### config.mk
export PLATFORM = asap7
export DESIGN_NAME = blackparrot_fpga_host_io_out_flat
export DESIGN_NICKNAME = d
export VERILOG_FILES = /design/src/rtl/blackparrot_fpga_host_pkg.sv /design/src/rtl/blackparrot_fpga_host_io_out_if.sv /design/src/rtl/bsg_parallel_in_serial_out.sv /design/src/rtl/blackparrot_fpga_host_io_out.sv /design/src/flat_wrapper.sv
export SDC_FILE = /design/constraint.sdc
export NUM_CORES = 1
export LEC_CHECK = 0
export ABC_AREA = 1
export BUFFER_PORTS_ARGS = -buffer_cell BUFx2_ASAP7_75t_R
export CORE_MARGIN = 2
export CORE_UTILIZATION = 61
export CORNER = BC
export CTS_CLUSTER_DIAMETER = 10
export DETAILED_ROUTE_END_ITERATION = 10
export GPL_TIMING_DRIVEN = 0
export HOLD_SLACK_MARGIN = 3.0
export PLACE_DENSITY = 0.86
export SLEW_MARGIN = 20
export SYNTH_ARGS = -nofsm -noshare
export SYNTH_HDL_FRONTEND = slang
export SYNTH_SLANG_ARGS = --single-unit
### constraint.sdc
# times in ps, capacitances in fF
create_clock -name s_axi_aclk -period 450 [get_ports s_axi_aclk]
set_clock_uncertainty 5 [all_clocks]
set_input_delay 22.5 -clock s_axi_aclk [delete_from_list [all_inputs] [get_ports s_axi_aclk]]
set_output_delay 22.5 -clock s_axi_aclk [all_outputs]
set_load 2 [all_outputs]
### src/rtl/blackparrot_fpga_host_pkg.sv
// NBF packet format and AXI/FIFO widths shared by the FPGA host I/O blocks.
package blackparrot_fpga_host_pkg;

    localparam int unsigned S_AXI_ADDR_WIDTH   = 64;
    localparam int unsigned S_AXI_DATA_WIDTH   = 64;
    localparam int unsigned S_AXI_ID_WIDTH     = 4;
    localparam int unsigned fifo_data_width_p  = 32;
    localparam int unsigned nbf_opcode_width_p = 8;
    localparam int unsigned nbf_addr_width_p   = 64;
    localparam int unsigned nbf_data_width_p   = 64;

    localparam int unsigned nbf_width_lp =
        nbf_opcode_width_p + nbf_addr_width_p + nbf_data_width_p;
    localparam int unsigned nbf_flits_lp =
        (nbf_width_lp + fifo_data_width_p - 1) / fifo_data_width_p;
    localparam int unsigned nbf_padded_width_lp = nbf_flits_lp * fifo_data_width_p;

    localparam logic [nbf_opcode_width_p-1:0] nbf_op_write_1b = 8'h00;
    localparam logic [nbf_opcode_width_p-1:0] nbf_op_write_2b = 8'h01;
    localparam logic [nbf_opcode_width_p-1:0] nbf_op_write_4b = 8'h02;
    localparam logic [nbf_opcode_width_p-1:0] nbf_op_write_8b = 8'h03;
    localparam logic [nbf_opcode_width_p-1:0] nbf_op_read_8b  = 8'h13;
    localparam logic [nbf_opcode_width_p-1:0] nbf_op_fence    = 8'hFE;
    localparam logic [nbf_opcode_width_p-1:0] nbf_op_finish   = 8'hFF;

    localparam logic [1:0] axi_resp_okay   = 2'b00;
    localparam logic [1:0] axi_resp_slverr = 2'b10;

    typedef struct packed {
        logic [nbf_opcode_width_p-1:0] opcode;
        logic [nbf_addr_width_p-1:0]   addr;
        logic [nbf_data_width_p-1:0]   data;
    } bp_nbf_s;

    typedef enum logic [1:0] {e_idle, e_drain, e_send, e_bresp} wr_state_e;
    typedef enum logic {e_ridle, e_rresp} rd_state_e;

    // Byte-lane mask keeping only the bytes covered by an AXI size of 1/2/4/8 B
    function automatic logic [nbf_data_width_p-1:0] nbf_size_mask(input logic [1:0] size);
        unique case (size)
            2'd0:    nbf_size_mask = 64'h0000_0000_0000_00FF;
            2'd1:    nbf_size_mask = 64'h0000_0000_0000_FFFF;
            2'd2:    nbf_size_mask = 64'h0000_0000_FFFF_FFFF;
            default: nbf_size_mask = 64'hFFFF_FFFF_FFFF_FFFF;
        endcase
    endfunction

endpackage

### src/rtl/blackparrot_fpga_host_io_out_if.sv
// AXI4 bus bundle between BlackParrot (master) and the host I/O-out subordinate.
interface blackparrot_fpga_host_io_out_if;
    import blackparrot_fpga_host_pkg::*;

    logic [S_AXI_ID_WIDTH-1:0]   awid;
    logic [S_AXI_ADDR_WIDTH-1:0] awaddr;
    logic [7:0]                  awlen;
    logic [2:0]                  awsize;
    logic [1:0]                  awburst;
    logic                        awlock;
    logic [3:0]                  awcache;
    logic [2:0]                  awprot;
    logic [3:0]                  awqos;
    logic [3:0]                  awregion;
    logic                        awvalid;
    logic                        awready;

    logic [S_AXI_DATA_WIDTH-1:0]   wdata;
    logic [S_AXI_DATA_WIDTH/8-1:0] wstrb;
    logic                          wlast;
    logic                          wvalid;
    logic                          wready;

    logic [S_AXI_ID_WIDTH-1:0] bid;
    logic [1:0]                bresp;
    logic                      bvalid;
    logic                      bready;

    logic [S_AXI_ID_WIDTH-1:0]   arid;
    logic [S_AXI_ADDR_WIDTH-1:0] araddr;
    logic [7:0]                  arlen;
    logic [2:0]                  arsize;
    logic [1:0]                  arburst;
    logic                        arlock;
    logic [3:0]                  arcache;
    logic [2:0]                  arprot;
    logic [3:0]                  arqos;
    logic [3:0]                  arregion;
    logic                        arvalid;
    logic                        arready;

    logic [S_AXI_ID_WIDTH-1:0]   rid;
    logic [S_AXI_DATA_WIDTH-1:0] rdata;
    logic [1:0]                  rresp;
    logic                        rlast;
    logic                        rvalid;
    logic                        rready;

    modport master (
        output awid, awaddr, awlen, awsize, awburst, awlock, awcache, awprot, awqos, awregion, awvalid,
        input  awready,
        output wdata, wstrb, wlast, wvalid,
        input  wready,
        input  bid, bresp, bvalid,
        output bready,
        output arid, araddr, arlen, arsize, arburst, arlock, arcache, arprot, arqos, arregion, arvalid,
        input  arready,
        input  rid, rdata, rresp, rlast, rvalid,
        output rready
    );

    modport slave (
        input  awid, awaddr, awlen, awsize, awburst, awlock, awcache, awprot, awqos, awregion, awvalid,
        output awready,
        input  wdata, wstrb, wlast, wvalid,
        output wready,
        output bid, bresp, bvalid,
        input  bready,
        input  arid, araddr, arlen, arsize, arburst, arlock, arcache, arprot, arqos, arregion, arvalid,
        output arready,
        output rid, rdata, rresp, rlast, rvalid,
        input  rready
    );

endinterface

### src/rtl/bsg_parallel_in_serial_out.sv
// Loads a wide word when empty and emits it as els_p flits, lowest flit first.
module bsg_parallel_in_serial_out #(
    parameter int unsigned width_p = 32,
    parameter int unsigned els_p   = 5
) (
    input  logic                       clk,
    input  logic                       rst_n,
    input  logic                       valid_i,
    input  logic [width_p*els_p-1:0]   data_i,
    output logic                       ready_and_o,
    output logic                       valid_o,
    output logic [width_p-1:0]         data_o,
    output logic                       last_o,
    input  logic                       yumi_i
);
    localparam int unsigned cnt_w_lp = (els_p > 1) ? $clog2(els_p) : 1;

    logic [width_p*els_p-1:0] shift_r;
    logic [cnt_w_lp-1:0]      cnt_r;
    logic                     valid_r;

    always_ff @(posedge clk or negedge rst_n) begin
        if (!rst_n) begin
            shift_r <= '0;
            cnt_r   <= '0;
            valid_r <= 1'b0;
        end else if (valid_i && !valid_r) begin
            shift_r <= data_i;
            cnt_r   <= '0;
            valid_r <= 1'b1;
        end else if (yumi_i && valid_r) begin
            shift_r <= shift_r >> width_p;
            cnt_r   <= cnt_r + cnt_w_lp'(1);
            if (last_o) valid_r <= 1'b0;
        end
    end

    assign ready_and_o = ~valid_r;
    assign valid_o     = valid_r;
    assign data_o      = shift_r[width_p-1:0];
    assign last_o      = (cnt_r == cnt_w_lp'(els_p - 1));

endmodule

### src/rtl/blackparrot_fpga_host_io_out.sv
// AXI4 subordinate turning BP single-beat writes into NBF flits for the host; reads get SLVERR.
module blackparrot_fpga_host_io_out
    import blackparrot_fpga_host_pkg::*;
(
    input  logic                          s_axi_aclk,
    input  logic                          s_axi_aresetn,
    blackparrot_fpga_host_io_out_if.slave s_axi,
    output logic                          io_v_o,
    output logic [fifo_data_width_p-1:0]  io_data_o,
    input  logic                          io_ready_and_i
);
    wr_state_e state_r, state_n;
    rd_state_e rstate_r, rstate_n;

    logic                        rst_done_r;
    logic                        aw_got_r, w_got_r, err_r, wlast_r;
    logic [S_AXI_ADDR_WIDTH-1:0] addr_r;
    logic [S_AXI_ID_WIDTH-1:0]   id_r, rid_r;
    logic [7:0]                  len_r, rlen_r, rcnt_r;
    logic [2:0]                  size_r;
    logic [S_AXI_DATA_WIDTH-1:0] wdata_r;

    logic aw_hs, w_hs, ar_hs, r_hs, aw_have, w_have;
    logic piso_ready, piso_last, piso_load;
    logic [S_AXI_ADDR_WIDTH-1:0]  addr_c;
    logic [S_AXI_DATA_WIDTH-1:0]  wdata_c;
    logic [7:0]                   len_c;
    logic [2:0]                   size_c;
    logic                         wlast_c;
    bp_nbf_s                      pkt_c;
    logic [nbf_padded_width_lp-1:0] pkt_padded_c;

    assign aw_hs = s_axi.awvalid & s_axi.awready;
    assign w_hs  = s_axi.wvalid & s_axi.wready;
    assign ar_hs = s_axi.arvalid & s_axi.arready;
    assign r_hs  = s_axi.rvalid & s_axi.rready;

    // Bypass the capture registers so a same-cycle handshake can start the packet immediately
    assign aw_have = aw_got_r | aw_hs;
    assign w_have  = w_got_r | w_hs;
    assign addr_c  = aw_got_r ? addr_r  : s_axi.awaddr;
    assign len_c   = aw_got_r ? len_r   : s_axi.awlen;
    assign size_c  = aw_got_r ? size_r  : s_axi.awsize;
    assign wdata_c = w_got_r  ? wdata_r : s_axi.wdata;
    assign wlast_c = w_got_r  ? wlast_r : s_axi.wlast;

    always_comb begin
        pkt_c        = '0;
        pkt_c.opcode = {6'b0, size_c[1:0]};
        pkt_c.addr   = addr_c;
        pkt_c.data   = (wdata_c >> {addr_c[2:0], 3'b000}) & nbf_size_mask(size_c[1:0]);
        pkt_padded_c = nbf_padded_width_lp'(pkt_c);
    end

    // Write FSM: state register
    always_ff @(posedge s_axi_aclk or negedge s_axi_aresetn) begin
        if (!s_axi_aresetn) state_r <= e_idle;
        else                state_r <= state_n;
    end

    // Write FSM: next state
    always_comb begin
        state_n = state_r;
        unique case (state_r)
            e_idle: if (aw_have && w_have) begin
                if ((len_c != 8'd0) || !wlast_c) state_n = wlast_c ? e_bresp : e_drain;
                else if (size_c > 3'd3)          state_n = e_bresp;
                else if (piso_ready)             state_n = e_send;
            end
            e_drain: if (w_hs && s_axi.wlast)                    state_n = e_bresp;
            e_send:  if (io_v_o && io_ready_and_i && piso_last)  state_n = e_bresp;
            e_bresp: if (s_axi.bready)                           state_n = e_idle;
            default:                                             state_n = e_idle;
        endcase
    end

    // Write FSM: outputs
    always_comb begin
        s_axi.awready = 1'b0;
        s_axi.wready  = 1'b0;
        s_axi.bvalid  = 1'b0;
        s_axi.bid     = '0;
        s_axi.bresp   = axi_resp_okay;
        piso_load     = 1'b0;
        unique case (state_r)
            e_idle: begin
                s_axi.awready = rst_done_r & ~aw_got_r;
                s_axi.wready  = rst_done_r & ~w_got_r;
                piso_load     = (state_n == e_send);
            end
            e_drain: s_axi.wready = 1'b1;
            e_bresp: begin
                s_axi.bvalid = 1'b1;
                s_axi.bid    = id_r;
                s_axi.bresp  = err_r ? axi_resp_slverr : axi_resp_okay;
            end
            default: ;
        endcase
    end

    // AW/W capture while idle; error flag latched when leaving idle
    always_ff @(posedge s_axi_aclk or negedge s_axi_aresetn) begin
        if (!s_axi_aresetn) begin
            rst_done_r <= 1'b0;
            aw_got_r   <= 1'b0;
            w_got_r    <= 1'b0;
            err_r      <= 1'b0;
            wlast_r    <= 1'b0;
            addr_r     <= '0;
            id_r       <= '0;
            len_r      <= '0;
            size_r     <= '0;
            wdata_r    <= '0;
        end else begin
            rst_done_r <= 1'b1;
            if (state_r == e_idle) begin
                if (aw_hs) begin
                    aw_got_r <= 1'b1;
                    addr_r   <= s_axi.awaddr;
                    id_r     <= s_axi.awid;
                    len_r    <= s_axi.awlen;
                    size_r   <= s_axi.awsize;
                end
                if (w_hs) begin
                    w_got_r <= 1'b1;
                    wdata_r <= s_axi.wdata;
                    wlast_r <= s_axi.wlast;
                end
                if (state_n != e_idle) begin
                    aw_got_r <= 1'b0;
                    w_got_r  <= 1'b0;
                    err_r    <= (state_n != e_send);
                end
            end
        end
    end

    bsg_parallel_in_serial_out #(
        .width_p (fifo_data_width_p),
        .els_p   (nbf_flits_lp)
    ) piso (
        .clk         (s_axi_aclk),
        .rst_n       (s_axi_aresetn),
        .valid_i     (piso_load),
        .data_i      (pkt_padded_c),
        .ready_and_o (piso_ready),
        .valid_o     (io_v_o),
        .data_o      (io_data_o),
        .last_o      (piso_last),
        .yumi_i      (io_v_o & io_ready_and_i)
    );

    // Read FSM: state register and beat bookkeeping
    always_ff @(posedge s_axi_aclk or negedge s_axi_aresetn) begin
        if (!s_axi_aresetn) begin
            rstate_r <= e_ridle;
            rid_r    <= '0;
            rlen_r   <= '0;
            rcnt_r   <= '0;
        end else begin
            rstate_r <= rstate_n;
            if (ar_hs) begin
                rid_r  <= s_axi.arid;
                rlen_r <= s_axi.arlen;
                rcnt_r <= '0;
            end else if (r_hs) begin
                rcnt_r <= rcnt_r + 8'd1;
            end
        end
    end

    // Read FSM: next state
    always_comb begin
        rstate_n = rstate_r;
        unique case (rstate_r)
            e_ridle: if (ar_hs)                     rstate_n = e_rresp;
            e_rresp: if (r_hs && (rcnt_r == rlen_r)) rstate_n = e_ridle;
            default:                                rstate_n = e_ridle;
        endcase
    end

    // Read FSM: outputs; every read beat is an error with zero data
    always_comb begin
        s_axi.arready = 1'b0;
        s_axi.rvalid  = 1'b0;
        s_axi.rlast   = 1'b0;
        s_axi.rid     = '0;
        s_axi.rresp   = axi_resp_okay;
        s_axi.rdata   = '0;
        unique case (rstate_r)
            e_ridle: s_axi.arready = rst_done_r;
            e_rresp: begin
                s_axi.rvalid = 1'b1;
                s_axi.rlast  = (rcnt_r == rlen_r);
                s_axi.rid    = rid_r;
                s_axi.rresp  = axi_resp_slverr;
            end
            default: ;
        endcase
    end

    logic unused_axi_fields;
    assign unused_axi_fields = ^{s_axi.awburst, s_axi.awlock, s_axi.awcache, s_axi.awprot,
                                 s_axi.awqos, s_axi.awregion, s_axi.wstrb, s_axi.araddr,
                                 s_axi.arsize, s_axi.arburst, s_axi.arlock, s_axi.arcache,
                                 s_axi.arprot, s_axi.arqos, s_axi.arregion};

endmodule
### src/flat_wrapper.sv
// flat-port wrapper written by rule: the top's interface ports become plain ports
module blackparrot_fpga_host_io_out_flat import blackparrot_fpga_host_pkg::*;
  (s_axi_aclk, s_axi_aresetn, io_v_o, io_data_o, io_ready_and_i, s_axi_awid, s_axi_awaddr, s_axi_awlen, s_axi_awsize, s_axi_awburst, s_axi_awlock, s_axi_awcache, s_axi_awprot, s_axi_awqos, s_axi_awregion, s_axi_awvalid, s_axi_awready, s_axi_wdata, s_axi_wstrb, s_axi_wlast, s_axi_wvalid, s_axi_wready, s_axi_bid, s_axi_bresp, s_axi_bvalid, s_axi_bready, s_axi_arid, s_axi_araddr, s_axi_arlen, s_axi_arsize, s_axi_arburst, s_axi_arlock, s_axi_arcache, s_axi_arprot, s_axi_arqos, s_axi_arregion, s_axi_arvalid, s_axi_arready, s_axi_rid, s_axi_rdata, s_axi_rresp, s_axi_rlast, s_axi_rvalid, s_axi_rready);
  blackparrot_fpga_host_io_out_if s_axi_i ();
  input  logic s_axi_aclk;
  input  logic s_axi_aresetn;
  output logic io_v_o;
  output logic [fifo_data_width_p-1:0] io_data_o;
  input  logic io_ready_and_i;
  input wire logic [$bits(s_axi_i.awid)-1:0] s_axi_awid;
  input wire logic [$bits(s_axi_i.awaddr)-1:0] s_axi_awaddr;
  input wire logic [$bits(s_axi_i.awlen)-1:0] s_axi_awlen;
  input wire logic [$bits(s_axi_i.awsize)-1:0] s_axi_awsize;
  input wire logic [$bits(s_axi_i.awburst)-1:0] s_axi_awburst;
  input wire logic [$bits(s_axi_i.awlock)-1:0] s_axi_awlock;
  input wire logic [$bits(s_axi_i.awcache)-1:0] s_axi_awcache;
  input wire logic [$bits(s_axi_i.awprot)-1:0] s_axi_awprot;
  input wire logic [$bits(s_axi_i.awqos)-1:0] s_axi_awqos;
  input wire logic [$bits(s_axi_i.awregion)-1:0] s_axi_awregion;
  input wire logic [$bits(s_axi_i.awvalid)-1:0] s_axi_awvalid;
  output wire logic [$bits(s_axi_i.awready)-1:0] s_axi_awready;
  input wire logic [$bits(s_axi_i.wdata)-1:0] s_axi_wdata;
  input wire logic [$bits(s_axi_i.wstrb)-1:0] s_axi_wstrb;
  input wire logic [$bits(s_axi_i.wlast)-1:0] s_axi_wlast;
  input wire logic [$bits(s_axi_i.wvalid)-1:0] s_axi_wvalid;
  output wire logic [$bits(s_axi_i.wready)-1:0] s_axi_wready;
  output wire logic [$bits(s_axi_i.bid)-1:0] s_axi_bid;
  output wire logic [$bits(s_axi_i.bresp)-1:0] s_axi_bresp;
  output wire logic [$bits(s_axi_i.bvalid)-1:0] s_axi_bvalid;
  input wire logic [$bits(s_axi_i.bready)-1:0] s_axi_bready;
  input wire logic [$bits(s_axi_i.arid)-1:0] s_axi_arid;
  input wire logic [$bits(s_axi_i.araddr)-1:0] s_axi_araddr;
  input wire logic [$bits(s_axi_i.arlen)-1:0] s_axi_arlen;
  input wire logic [$bits(s_axi_i.arsize)-1:0] s_axi_arsize;
  input wire logic [$bits(s_axi_i.arburst)-1:0] s_axi_arburst;
  input wire logic [$bits(s_axi_i.arlock)-1:0] s_axi_arlock;
  input wire logic [$bits(s_axi_i.arcache)-1:0] s_axi_arcache;
  input wire logic [$bits(s_axi_i.arprot)-1:0] s_axi_arprot;
  input wire logic [$bits(s_axi_i.arqos)-1:0] s_axi_arqos;
  input wire logic [$bits(s_axi_i.arregion)-1:0] s_axi_arregion;
  input wire logic [$bits(s_axi_i.arvalid)-1:0] s_axi_arvalid;
  output wire logic [$bits(s_axi_i.arready)-1:0] s_axi_arready;
  output wire logic [$bits(s_axi_i.rid)-1:0] s_axi_rid;
  output wire logic [$bits(s_axi_i.rdata)-1:0] s_axi_rdata;
  output wire logic [$bits(s_axi_i.rresp)-1:0] s_axi_rresp;
  output wire logic [$bits(s_axi_i.rlast)-1:0] s_axi_rlast;
  output wire logic [$bits(s_axi_i.rvalid)-1:0] s_axi_rvalid;
  input wire logic [$bits(s_axi_i.rready)-1:0] s_axi_rready;
  assign s_axi_i.awid = s_axi_awid;
  assign s_axi_i.awaddr = s_axi_awaddr;
  assign s_axi_i.awlen = s_axi_awlen;
  assign s_axi_i.awsize = s_axi_awsize;
  assign s_axi_i.awburst = s_axi_awburst;
  assign s_axi_i.awlock = s_axi_awlock;
  assign s_axi_i.awcache = s_axi_awcache;
  assign s_axi_i.awprot = s_axi_awprot;
  assign s_axi_i.awqos = s_axi_awqos;
  assign s_axi_i.awregion = s_axi_awregion;
  assign s_axi_i.awvalid = s_axi_awvalid;
  assign s_axi_awready = s_axi_i.awready;
  assign s_axi_i.wdata = s_axi_wdata;
  assign s_axi_i.wstrb = s_axi_wstrb;
  assign s_axi_i.wlast = s_axi_wlast;
  assign s_axi_i.wvalid = s_axi_wvalid;
  assign s_axi_wready = s_axi_i.wready;
  assign s_axi_bid = s_axi_i.bid;
  assign s_axi_bresp = s_axi_i.bresp;
  assign s_axi_bvalid = s_axi_i.bvalid;
  assign s_axi_i.bready = s_axi_bready;
  assign s_axi_i.arid = s_axi_arid;
  assign s_axi_i.araddr = s_axi_araddr;
  assign s_axi_i.arlen = s_axi_arlen;
  assign s_axi_i.arsize = s_axi_arsize;
  assign s_axi_i.arburst = s_axi_arburst;
  assign s_axi_i.arlock = s_axi_arlock;
  assign s_axi_i.arcache = s_axi_arcache;
  assign s_axi_i.arprot = s_axi_arprot;
  assign s_axi_i.arqos = s_axi_arqos;
  assign s_axi_i.arregion = s_axi_arregion;
  assign s_axi_i.arvalid = s_axi_arvalid;
  assign s_axi_arready = s_axi_i.arready;
  assign s_axi_rid = s_axi_i.rid;
  assign s_axi_rdata = s_axi_i.rdata;
  assign s_axi_rresp = s_axi_i.rresp;
  assign s_axi_rlast = s_axi_i.rlast;
  assign s_axi_rvalid = s_axi_i.rvalid;
  assign s_axi_i.rready = s_axi_rready;
  blackparrot_fpga_host_io_out u_core (.s_axi_aclk(s_axi_aclk), .s_axi_aresetn(s_axi_aresetn), .s_axi(s_axi_i), .io_v_o(io_v_o), .io_data_o(io_data_o), .io_ready_and_i(io_ready_and_i));
endmodule
Word-level counts from Yosys, hierarchy flattened

Index checks and enable logic that the tools add are counted.

Flip-flop bits (word level): 335
Input port bits: 275
Output and inout bits: 115
Word-level logic and storage cells: 112

Add/subtract/negate cells: 2
$lt $le $gt $ge: 1
Equal/unequal tests: 9
Shift operators: 1
Multiplexer cells: 43
Bitwise logic cells: 13
Reduce and logical (&&, ||, !) cells: 25

Operator list:

| operator                                                         | number |
|---|---|
| 160-bit 2-to-1 mux                                               | 2 |
| 64-bit one-hot mux with 3 select lines                           | 1 |
| 64-bit 2-to-1 mux                                                | 2 |
| 64-bit bitwise AND                                               | 1 |
| 64-bit by 6-bit right shift with 64-bit output                   | 1 |
| 8-bit 2-to-1 mux                                                 | 3 |
| 2-bit 2-to-1 mux                                                 | 11 |
| 1-bit 2-to-1 mux                                                 | 16 |
| 2-bit AND reduction                                              | 6 |
| 2-bit nonzero test                                               | 6 |
| 3-bit 2-to-1 mux                                                 | 3 |
| 8-bit by 1-bit adder with 8-bit output (second input constant)   | 1 |
| 2-bit == test (second input constant)                            | 4 |
| 8-bit == test                                                    | 1 |
| 4-bit 2-to-1 mux                                                 | 2 |
| 2-bit one-hot mux with 4 select lines                            | 1 |
| 8-bit nonzero test                                               | 1 |
| 1-bit bitwise AND                                                | 7 |
| 1-bit logical AND                                                | 7 |
| 2-bit by 1-bit == test with 1-bit output (second input constant) | 2 |
| 2-bit zero test                                                  | 2 |
| 1-bit one-hot mux with 2 select lines                            | 2 |
| 3-bit by 1-bit adder with 3-bit output (second input constant)   | 1 |
| 3-bit == test (second input constant)                            | 1 |
| other kinds (6)                                                  | 10 |

Logic depth before layout (Yosys ltp)

Gate-level depths: netlist of the first run.

Word-level depth: 13
Depth in mapped cells: 13
Mapped depth without buffers: 12

Hierarchy

From an unflattened synthesis of the first run, not the netlist that was laid out.

Cells, all modules: 2,443
Area total of the unflattened synthesis: 317.990 um2

By module, submodules not included:

| module                       | instances | cells an instance | area each (um2) | sequential area each (um2) |
|---|---|---|---|---|
| blackparrot_fpga_host_io_out | 1         | 1,422             | 180.982         | 64.823 |
| bsg_parallel_in_serial_out   | 1         | 1,021             | 137.008         | 62.169 |

Worst setup path before layout of the first run

No wires, ideal clock.

Path type: reg2reg
Start: register u_core.aw_got_r
End: register u_core.piso.shift_r[59]
Library setup time: 15.1 ps
Arrival time: 251.5 ps
Required time: 429.9 ps
Slack: 178.4 ps
Stages on the path, launching flop included: 14
Path buffers: 2
Clock period less this slack: 271.6 ps
Path through: DFFASRHQNx1 > INVx2 > NOR2x1 > NAND2x2 > NOR2x2 > NOR2x1 > NOR2x1 > AOI21x1 > NAND2x1 > OAI21x1 > BUFx3 > BUFx2 > NOR2x1 > AOI21x1

Cells in the longest elaborated chain, start to end: 12
Elaborated cells between the ends (all ways): 27
Classes of those cells: 1 x order compare; 3 x eq/ne; 1 x shift; 11 x mux; 5 x bitwise; 6 x reduce/logical

Ends and longest elaborated chain:

| element                                                                                                           | RTL line                            | text |
|---|---|---|
| start, declared                                                                                                   | blackparrot_fpga_host_io_out.sv:16  | `logic aw_got_r, w_got_r, err_r, wlast_r;` |
| start signal, assigned                                                                                            | blackparrot_fpga_host_io_out.sv:105 | `aw_got_r <= 1'b0;` |
| start signal, assigned                                                                                            | blackparrot_fpga_host_io_out.sv:118 | `aw_got_r <= 1'b1;` |
| start signal, assigned                                                                                            | blackparrot_fpga_host_io_out.sv:130 | `aw_got_r <= 1'b0;` |
| parallel branches: the longest is 12 deep, another holds 3-bit by 2-bit greater-than comparator with 1-bit output | -                                   |  |
| end signal, assigned                                                                                              | bsg_parallel_in_serial_out.sv:28    | `shift_r <= data_i;` |
| end signal, assigned                                                                                              | bsg_parallel_in_serial_out.sv:32    | `shift_r <= shift_r >> width_p;` |
| end, declared                                                                                                     | bsg_parallel_in_serial_out.sv:18    | `logic [width_p*els_p-1:0] shift_r;` |

Several ways; the timed one is not identified.
A chain may end at the register's enable or synchronous reset.

Worst setup path in the final report of the first run

Start: register u_core.aw_got_r
End: register u_core.piso.shift_r[43]

The elaborated chain is that of the path after synthesis.

==> out/results.tsv, run 1 <==
metric	value	unit
result_of_the_run	completed	
cts.sink_count	305	
standard_cell_area_after_detailed_placement	323	sq um
vias_per_cell	7.47	
detailedRoute.firstIterationViolations	700	
post_synth_inst_count	2195	
drt_drc_violations_left	0	
power.density	19400	nW/um^2
detailroute.wirelength.m4	1.59	mm
synth_flop_cell	DFFASRHQNx1	
timing.final.hold_violations	0	
crit_arrival	383	ps
power.total	7.40	mW
timing.hold.worst.class	input port to flop	
fillCellCount	1694	
worstReg2RegStart	u_core.aw_got_r$_DFFE_PN0P_	
synth_top_cell_by_area	DFFASRHQNx1	
slew_headroom	17.9	%
floorplan.rows	79	
cp-startpoint	u_core.aw_got_r$_DFFE_PN0P_	
startpoint_type	flop	
final_min_period_over_clock_period	73.7	%
grt_setup_unrepaired	false	
syn2layout_area_growth	33.3	%
die_width	25.6	um
finish.net_count	3757	
cts.htree.levels	1	
synth.lib_cells_used.distinct	29	
wl_per_cell	2.70	um
share_of_layout_cells_above_drive_strength_1	36.4	%
synth.cells.most_frequent	NOR2x1, DFFASRHQNx1, AO21x1	
async_flop_share	100	%
seq_area_frac_synth	40.5	%
power.static_leakage	187	nW
ant_nets	0	
worstReg2RegEnd	u_core.piso.shift_r[43]$_DFFE_PN0P_	
chipHeight	25.6	um
ff2ff_setup_slack	118	ps
clockBufferDepth	3	
final-seq-area	116	sq um
post_synth_instance_area	286	sq um
cts_tree	done	
drtPass1Iterations	6	
synth.area.top_cells	DFFASRHQNx1, NOR2x1, AO21x1, AOI21x1, NAND2x1	
cts_root_buffer	BUFx8	
worst_skew_pair.late_latency	74	ps
postCtsSetupBuffers	0	
critical_path_class	flop to flop	
hpwl_after_detailed_placement	5.94	mm
end_kind	flop	
setup_tns	0	ps
route.m3.wl	5.09	mm
yosys.cell_count.top_type	NOR2x1	
track_usage	16.3	%
final_max_slew_viol_count	0	
postLayoutCellArea	381	sq um
finalWirelength	9.86	mm
io_buffers	212	
num_antenna_cells	0	
timing_worst_slew_pin_value	263	ps
crit_required	501	ps
crit_fanout	10	
place.gp.congestion	0.650	
cts.clk_slew.worst_paths	16	ps
boundaryPins	390	
multi_input_comb_area	146	sq um
maxCapViolations	0	
coreArea	460	sq um
cts_buffers	18	
vias	27300	
globalRouteOverflowTotal	0	
netlist.area_leader.share	40.5	%
finalSetupViolations	0	
floorplan.initialDensity	62.2	%
crit_path_end	u_core.piso.shift_r[43]$_DFFE_PN0P_	
vdd_ir_max	11.5	mV
wl_m2	2.53	mm
rr_worst_depth	13	
wire_length_of_the_first_global_routing_pass	13.6	mm
max_freq	3.01	GHz
synth.ff_latch_count	305	
grt_start_max_net_pins	104	
floorplan.die_area	658	sq um
synth-warning-count	1	
synth_area_per_cell	0.130	sq um
grt_pass1_vias	23700	
timing.final.crit_period	332	ps
dr.max_layer_used	M7	
[where the power goes]
group / internal [mW] / switching [mW] / total, mW
logic: 1.84 / 2.59 / 4.43
clock network: 0.440 / 0.404 / 0.844
registers: 1.71 / 0.414 / 2.12
total: 3.99 / 3.41 / 7.40
[cells in the final DEF (no fill, tap or decap), types with 2 or more instances in the layout]
cell,count
NOR3x1,4
AND2x2,28
OR2x2,9
TIELOx1,66
BUFx6f,2
OAI22x1,32
OR5x1,3
DFFASRHQNx1,305
AOI21x1,173
NOR2x2,2
INVx2,3
BUFx16f,18
BUFx12,2
AO21x1,286
OAI21x1,137
NAND3x1,3
BUFx4f,7
NOR2x1,529
OA21x2,42
XOR2x2,10
TIEHIx1,306
OR4x1,3
NAND2x1,213
BUFx2,1121
BUFx8,9
INVx1,122
BUFx3,14
AND3x1,37
[cell type report]
class                   count  area share, %
plain buffers             248           4.92
clock buffers              28           1.81
clock inverters             4          0.348
inverters                 125           1.45
multi-input cells        1515           38.3
flip-flops and latches    305           30.3
well taps                 158           1.21
tie cells                 372           4.27
repair buffers            897           17.4
[sequential cells by signal, summed over array words and instances (netlist names)]
| signal | flops |
|---|---|
| u_core.piso.cnt_r | 3 |
| u_core.piso.valid_o | 1 |
| u_core.len_r | 8 |
| u_core.size_r | 3 |
| u_core.aw_got_r | 1 |
| u_core.rlen_r | 8 |
| u_core.err_r | 1 |
| u_core.piso.shift_r | 130 |
| u_core.wdata_r | 64 |
| u_core.rst_done_r | 1 |
| u_core.wlast_r | 1 |
| u_core.rcnt_r | 8 |
| u_core.w_got_r | 1 |
| u_core.rstate_r | 1 |
| u_core.addr_r | 64 |
| u_core.id_r | 4 |
| u_core.state_r | 2 |
| u_core.rid_r | 4 |
[through the flow]
step,worst slack [ps],hold WS [ps],cells,util [%]
global placement,15.9,32.3,2935,70.1
detailed placement,136,20.4,2938,70.3
finish,118,5.67,3652,82.9
global route,109,4.17,3652,82.9
CTS,126,-8.76,3566,81.6
floorplan,178,0.597,2565,-
[worst max-delay path: stages (launching register included)]
cell,delay [ps]
DFFASRHQNx1,56
INVx2,28
NOR2x1,18
NAND2x2,16
NOR2x2,19
NOR2x1,13
NOR2x1,12
AOI21x1,26
NAND2x1,16
OAI21x1,11
BUFx3,21
BUFx2,35
NOR2x1,16
AOI21x1,11
[repair_timing]
action / CTS / global route
resized for setup: 0 / 0
endpoints found under the hold margin: 346 / 86
hold buffers: 596 / 86
[worst min-delay path by stage]
stage                                start                                   end  slack (ps)  cells after the start
final                     s_axi_awaddr[45]  u_core.piso.shift_r[109]$_DFFE_PN0P_           6                      7
after global routing      s_axi_awaddr[45]  u_core.piso.shift_r[109]$_DFFE_PN0P_           4                      7
after CTS                  s_axi_awsize[2]          u_core.size_r[2]$_DFFE_PN0P_          -9                      5
after detailed placement     s_axi_aresetn   u_core.piso.shift_r[17]$_DFFE_PN0P_          20                      1
after global placement       s_axi_awid[2]            u_core.id_r[2]$_DFFE_PN0P_          32                      2
after floorplan              s_axi_aresetn          u_core.addr_r[0]$_DFFE_PN0P_         0.6                      0
[metal layers]
| metal | track usage [%] | up-vias |
|---|---|---|
| M3 | 35.9 | 3364 |
| M6 | 0 | 4 |
| M2 | 33.7 | 14200 |
| M7 | 0 | - |
| M4 | 4.73 | 511 |
| M1 | - | 9190 |
| M5 | 5.15 | 8 |
[kinds of logic (layout without fill, tap and decap cells)]
family,Yosys count,count (layout),synth area share [%]
other,2,372,0.0306
xor gates and xnor gates,10,10,0.561
AOI/OAI and AO/OA,673,673,24.7
and+or+nand+nor,832,832,25.8
buffers and inverters,373,1302,8.48
DFF,305,305,40.5
(Power assumes the default switching activity.)
==> run 2, diff against run 1 <==
CORE_UTILIZATION = 52   (was 61)
PLACE_DENSITY = 0.78   (was 0.86)
clock period = 285 ps   (was 450 ps; I/O delays follow)
==> run 2 against run 1 <==
  * Worst setup slack lost 110 ps
  * Sequential cell count is the same
  * First-iteration DRC count shrank 14%
  * Worst hold slack lost 0.55 ps
  * Sequential power grew 57%
  * Global-route usage shrank 3.2 points
  * Non-clock buffer count grew 159
  * Largest cell class unchanged
  * Highest routed layer is now M6
==> out/results.tsv, run 2 (same netlist as run 1, synthesis figures left out) <==
metric	value	unit
grt_pass1_vias	23100	
die_width	27.4	um
layout_commonest_cell	BUFx2	
final_cell_mix	BUFx2, NOR2x1, TIEHIx1	
place.gp.congestion	0.651	
cts_buffers	20	
io_buffers	212	
postLayoutCellArea	399	sq um
place_inst	2952	
globalRouteOverflowTotal	0	
finalWirelength	9.33	mm
whs	5.13	ps
floorplan.initialDensity	52.6	%
chipHeight	27.4	um
timing.final.hold_violations	0	
cts_tree	done	
grt_start_max_net_pins	86	
num_antenna_cells	0	
power.static_leakage	202	nW
end_kind	flop	
fin_util	73.5	%
boundaryPins	390	
power.density	30100	nW/um^2
cts.htree.levels	1	
clockBufferDepth	3	
syn2layout_area_growth	39.6	%
track_usage	13.2	%
largest_register	u_core.piso.shift_r	
floorplan.rows	86	
slew_headroom	11.6	%
crit_fanout	10	
detailedRoute.firstIterationViolations	603	
hpwl_after_detailed_placement	5.95	mm
timing.final.crit_period	278	ps
vias_per_cell	7.00	
final-instance-count-excl-fill	3828	
fillCellCount	2342	
flip_flop_count_of_the_largest_register_after_layout	130	
wire_length_of_the_first_global_routing_pass	12.9	mm
timing.hold.worst.class	input port to flop	
standard_cell_area_after_detailed_placement	324	sq um
top_regs	u_core.piso.shift_r x130, u_core.addr_r x64, u_core.wdata_r x64	
max_freq	3.59	GHz
share_of_layout_cells_above_drive_strength_1	39.6	%
wl_per_cell	2.44	um
cts.clk_slew.worst_paths	16	ps
final_min_period_over_clock_period	97.7	%
drtPass1Iterations	4	
vdd_ir_max	9.57	mV
crit_required	343	ps
startpoint_type	flop	
grt_setup_unrepaired	true	
final_max_slew_viol_count	0	
finalSetupViolations	0	
crit_arrival	336	ps
cts_root_buffer	BUFx8	
ant_nets	0	
coreArea	543	sq um
critical_path_class	flop to flop	
cts.sink_count	305	
finish.net_count	3918	
result_of_the_run	completed	
maxCapViolations	0	
power.total	12.0	mW
vias	26800	
floorplan.die_area	753	sq um
worst_skew_pair.late_latency	76	ps
timing_worst_slew_pin_value	283	ps
drt_drc_violations_left	0	
[run 2: cell count changes in the layout (fill, tap and decap cells not counted), sizes merged]
cell / delta
INV: +5
BUF: +156
CKINVDC: +1
[run 2: repair_timing]
item / 4_1_cts / 5_1_grt
resized for setup: 49 / 62
pin swaps: 1 / 11
hold endpoints to repair: 476 / 157
hold buffers: 599 / 216
endpoints found under the setup margin: 129 / 105
gates cloned: 0 / 6
setup buffers: 5 / 13
[run 2: layer usage]
| layer | up-vias | global-route usage, % | routed length (um) |
|---|---|---|---|
| M1 | 9513 | - | - |
| M2 | 14200 | 28.5 | 2720 |
| M3 | 2670 | 28.5 | 4800 |
| M4 | 380 | 3.72 | 1350 |
| M5 | 2 | 3.10 | 463 |
| M6 | 0 | 0 | 1 |
| M7 | - | 0 | 0 |
[run 2: final timing paths]
check / cells past startpoint / endpoint / startpoint / slack (ps)
max: 12 / u_core.piso.shift_r[25]$_DFFE_PN0P_ / u_core.w_got_r$_DFFE_PN0P_ / 7
min: 7 / u_core.state_r[1]$_DFF_PN0_ / s_axi_wvalid / 5
max reg2reg: 12 / u_core.piso.shift_r[25]$_DFFE_PN0P_ / u_core.w_got_r$_DFFE_PN0P_ / 7
min reg2reg: 1 / u_core.piso.shift_r[85]$_DFFE_PN0P_ / u_core.piso.shift_r[85]$_DFFE_PN0P_ / 33
max in group asynchronous: 8 / u_core.addr_r[49]$_DFFE_PN0P_ / s_axi_aresetn / 94
min in group asynchronous: 7 / u_core.wdata_r[30]$_DFFE_PN0P_ / s_axi_aresetn / 18
[run 2: cell type report]
class	count	area [sq um]	share of cell area [%]
multi-input combinational	1515	147	36.7
sequential	305	116	29.0
timing repair buffer	1056	79.1	19.8
buffer	248	21.6	5.42
tie	372	16.3	4.08
clock buffer	25	6.87	1.72
inverter	125	5.58	1.40
tap	172	5.02	1.26
clock inverter	10	2.30	0.577
[run 2: worst max-delay path, stage by stage, from the launching register on]
cell,delay [ps]
DFFASRHQNx1,43
BUFx6f,19
BUFx2,27
BUFx2,34
NAND2x1,20
OAI21x1,17
NAND2x1,19
NOR2x1,14
AND2x2,20
OAI21x1,12
NOR2x1,10
NOR2x1,11
AOI21x1,8
[run 2: metrics by stage]
step | setup TNS, ps | setup WS (ps)
finish | 0 | 6.59
global route | -68.8 | -3.74
CTS | -4.97 | -1.10
detailed placement | -2825 | -30.8
global placement | -38550 | -163
floorplan | 0 | 13.4
[run 2: where the power goes]
group / total (mW) / internal [mW] / switching (mW)
Clock: 1.42 / 0.730 / 0.695
Sequential: 3.32 / 2.70 / 0.623
Combinational: 7.24 / 3.15 / 4.09
==> run 3, diff against run 2 <==
BUFFER_PORTS_ARGS = -buffer_cell BUFx4_ASAP7_75t_R   (was -buffer_cell BUFx2_ASAP7_75t_R)
==> run 3 against run 2 <==
  * Worst hold slack lost 1.0 ps
  * Routed wire length shrank 4.9%
  * Worst setup slack lost 1.3 ps
  * Count of clock-buffer cells in the layout shrank 2
  * Critical path depth grew 1
  * Fmax shrank 0.45%
  * Non-clock buffer count shrank 102
  * Sequential share of layout area grew 0.28 points
  * Utilization shrank 0.70 points
  * Register-to-register slack is essentially flat
  * Via count shrank 3.8%
  * Critical endpoint is now u_core.piso.shift_r[125]$_DFFE_PN0P_
  * Highest routed layer unchanged
==> out/results.tsv, run 3 (same netlist as run 1, synthesis figures left out) <==
metric	value	unit
io_buffers	212	
whs	4.09	ps
crit_required	332	ps
timing.hold.worst.class	input port to flop	
wire_length_of_the_first_global_routing_pass	12.8	mm
crit_fanout	11	
place_inst	2952	
max_freq	3.58	GHz
cts_root_buffer	BUFx8	
post-route-worst-setup-slack	5.32	ps
num_antenna_cells	0	
final-instance-count-excl-fill	3725	
vias_per_cell	6.93	
wl_per_cell	2.38	um
critical_path_class	flop to flop	
cts.clk_slew.worst_paths	14	ps
detailedRoute.firstIterationViolations	608	
vias	25800	
power.density	29800	nW/um^2
die_width	27.4	um
largest_register	u_core.piso.shift_r	
place_ws	-32.0	ps
maxCapViolations	0	
track_usage	13.0	%
standard_cell_area_after_detailed_placement	330	sq um
vdd_ir_max	9.01	mV
finalSetupViolations	0	
flip_flop_count_of_the_largest_register_after_layout	130	
hpwl_after_detailed_placement	5.93	mm
share_of_layout_cells_above_drive_strength_1	37.7	%
place.gp.congestion	0.643	
slew_headroom	37.4	%
crit_path_cell_trace	INVx3 > NAND2x1 > NOR2x1 > INVx1 > NOR2x1 > OAI21x1 > AOI21x1 > NAND2x1 > OAI21x1 > BUFx6f > BUFx12f > BUFx12f > OAI22x1	
boundaryPins	390	
cts.sink_count	305	
setup_tns	0	ps
finish.net_count	3815	
end_kind	flop	
fin_util	72.8	%
grt_start_max_net_pins	93	
coreArea	543	sq um
cts_buffers	19	
timing.final.crit_period	280	ps
cts_tree	done	
cts.htree.levels	1	
timing_worst_slew_pin_value	200	ps
clockBufferDepth	3	
final_max_slew_viol_count	0	
floorplan.die_area	753	sq um
drt_drc_violations_left	0	
chipHeight	27.4	um
ant_nets	0	
timing.final.hold_violations	0	
result_of_the_run	completed	
startpoint_type	flop	
floorplan.initialDensity	52.6	%
cp_slowest_stage_delay	50	ps
critPathSlowestCell	DFFASRHQNx1	
finalWirelength	8.88	mm
postLayoutCellArea	395	sq um
globalRouteOverflowTotal	0	
drtPass1Iterations	4	
layout_commonest_cell	BUFx2	
crit_arrival	327	ps
floorplan.rows	86	
final_min_period_over_clock_period	98.1	%
grt_setup_unrepaired	true	
top_regs	u_core.piso.shift_r x130, u_core.addr_r x64, u_core.wdata_r x64	
syn2layout_area_growth	38.2	%
grt_pass1_vias	23100	
final_cell_mix	BUFx2, NOR2x1, TIEHIx1	
power.total	11.8	mW
power.static_leakage	202	nW
worst_skew_pair.late_latency	72	ps
run 3: changes by cell type in the layout (fill, tap and decap cells not counted), moves of 3 or more:
cell and change:
NOR2x2 -7, NOR2x1 +7, BUFx4 +212, BUFx2 -306, BUFx12f -5, BUFx4f -3
run 3: cell type report:
cell class	count	area, sq um
multi-input combinational	1515	146
tie	372	16.3
clock buffer	23	6.31
tap	172	5.02
fill	2441	148
clock inverter	11	1.98
sequential	305	116
timing repair buffer	954	77.3
buffer	248	21.0
inverter	125	5.60
run 3: timing repair:
| item | in CTS | in global routing |
|---|---|---|
| pin swaps | 3 | 4 |
| setup endpoints to repair | 130 | 104 |
| gates cloned | 0 | 3 |
| gates resized for setup | 33 | 56 |
| endpoints found under the hold margin | 394 | 109 |
| setup buffers | 6 | 6 |
| hold buffers | 600 | 122 |
run 3: worst paths after layout:
check                                                         start                                    to  depth (start not counted)  slack [ps]
worst max-delay path                    u_core.aw_got_r$_DFFE_PN0P_  u_core.piso.shift_r[125]$_DFFE_PN0P_                         13           5
worst min-delay path                                  s_axi_arid[0]           u_core.rid_r[0]$_DFFE_PN0P_                          6           4
worst max register to register          u_core.aw_got_r$_DFFE_PN0P_  u_core.piso.shift_r[125]$_DFFE_PN0P_                         13           5
worst min register to register  u_core.piso.shift_r[80]$_DFFE_PN0P_   u_core.piso.shift_r[80]$_DFFE_PN0P_                          1          33
max in group asynchronous                             s_axi_aresetn         u_core.addr_r[47]$_DFFE_PN0P_                          9         133
min in group asynchronous                             s_axi_aresetn        u_core.wdata_r[27]$_DFFE_PN0P_                          7          13
run 3: per-layer routing:
metal / routed length [um] / up-vias / GRT usage (%)
M1: - / 9307 / -
M2: 2780 / 13800 / 28.5
M3: 4480 / 2309 / 27.6
M4: 1200 / 342 / 4.00
M5: 405 / 10 / 3.16
M6: 4 / 0 / 0
M7: 0 / - / 0
run 3: critical path: cells and delay by family (launching register included):
kind                   cells  cell delay (ps)
AO/OA/AOI/OAI              4               54
buffers and inverters      5               81
flip-flops                 1               50
AND/OR/NAND/NOR            4               52
run 3: power breakdown:
part / internal [mW] / total, mW / switching [mW]
logic: 3.16 / 7.16 / 4.00
registers: 2.70 / 3.32 / 0.616
clock network: 0.657 / 1.31 / 0.653
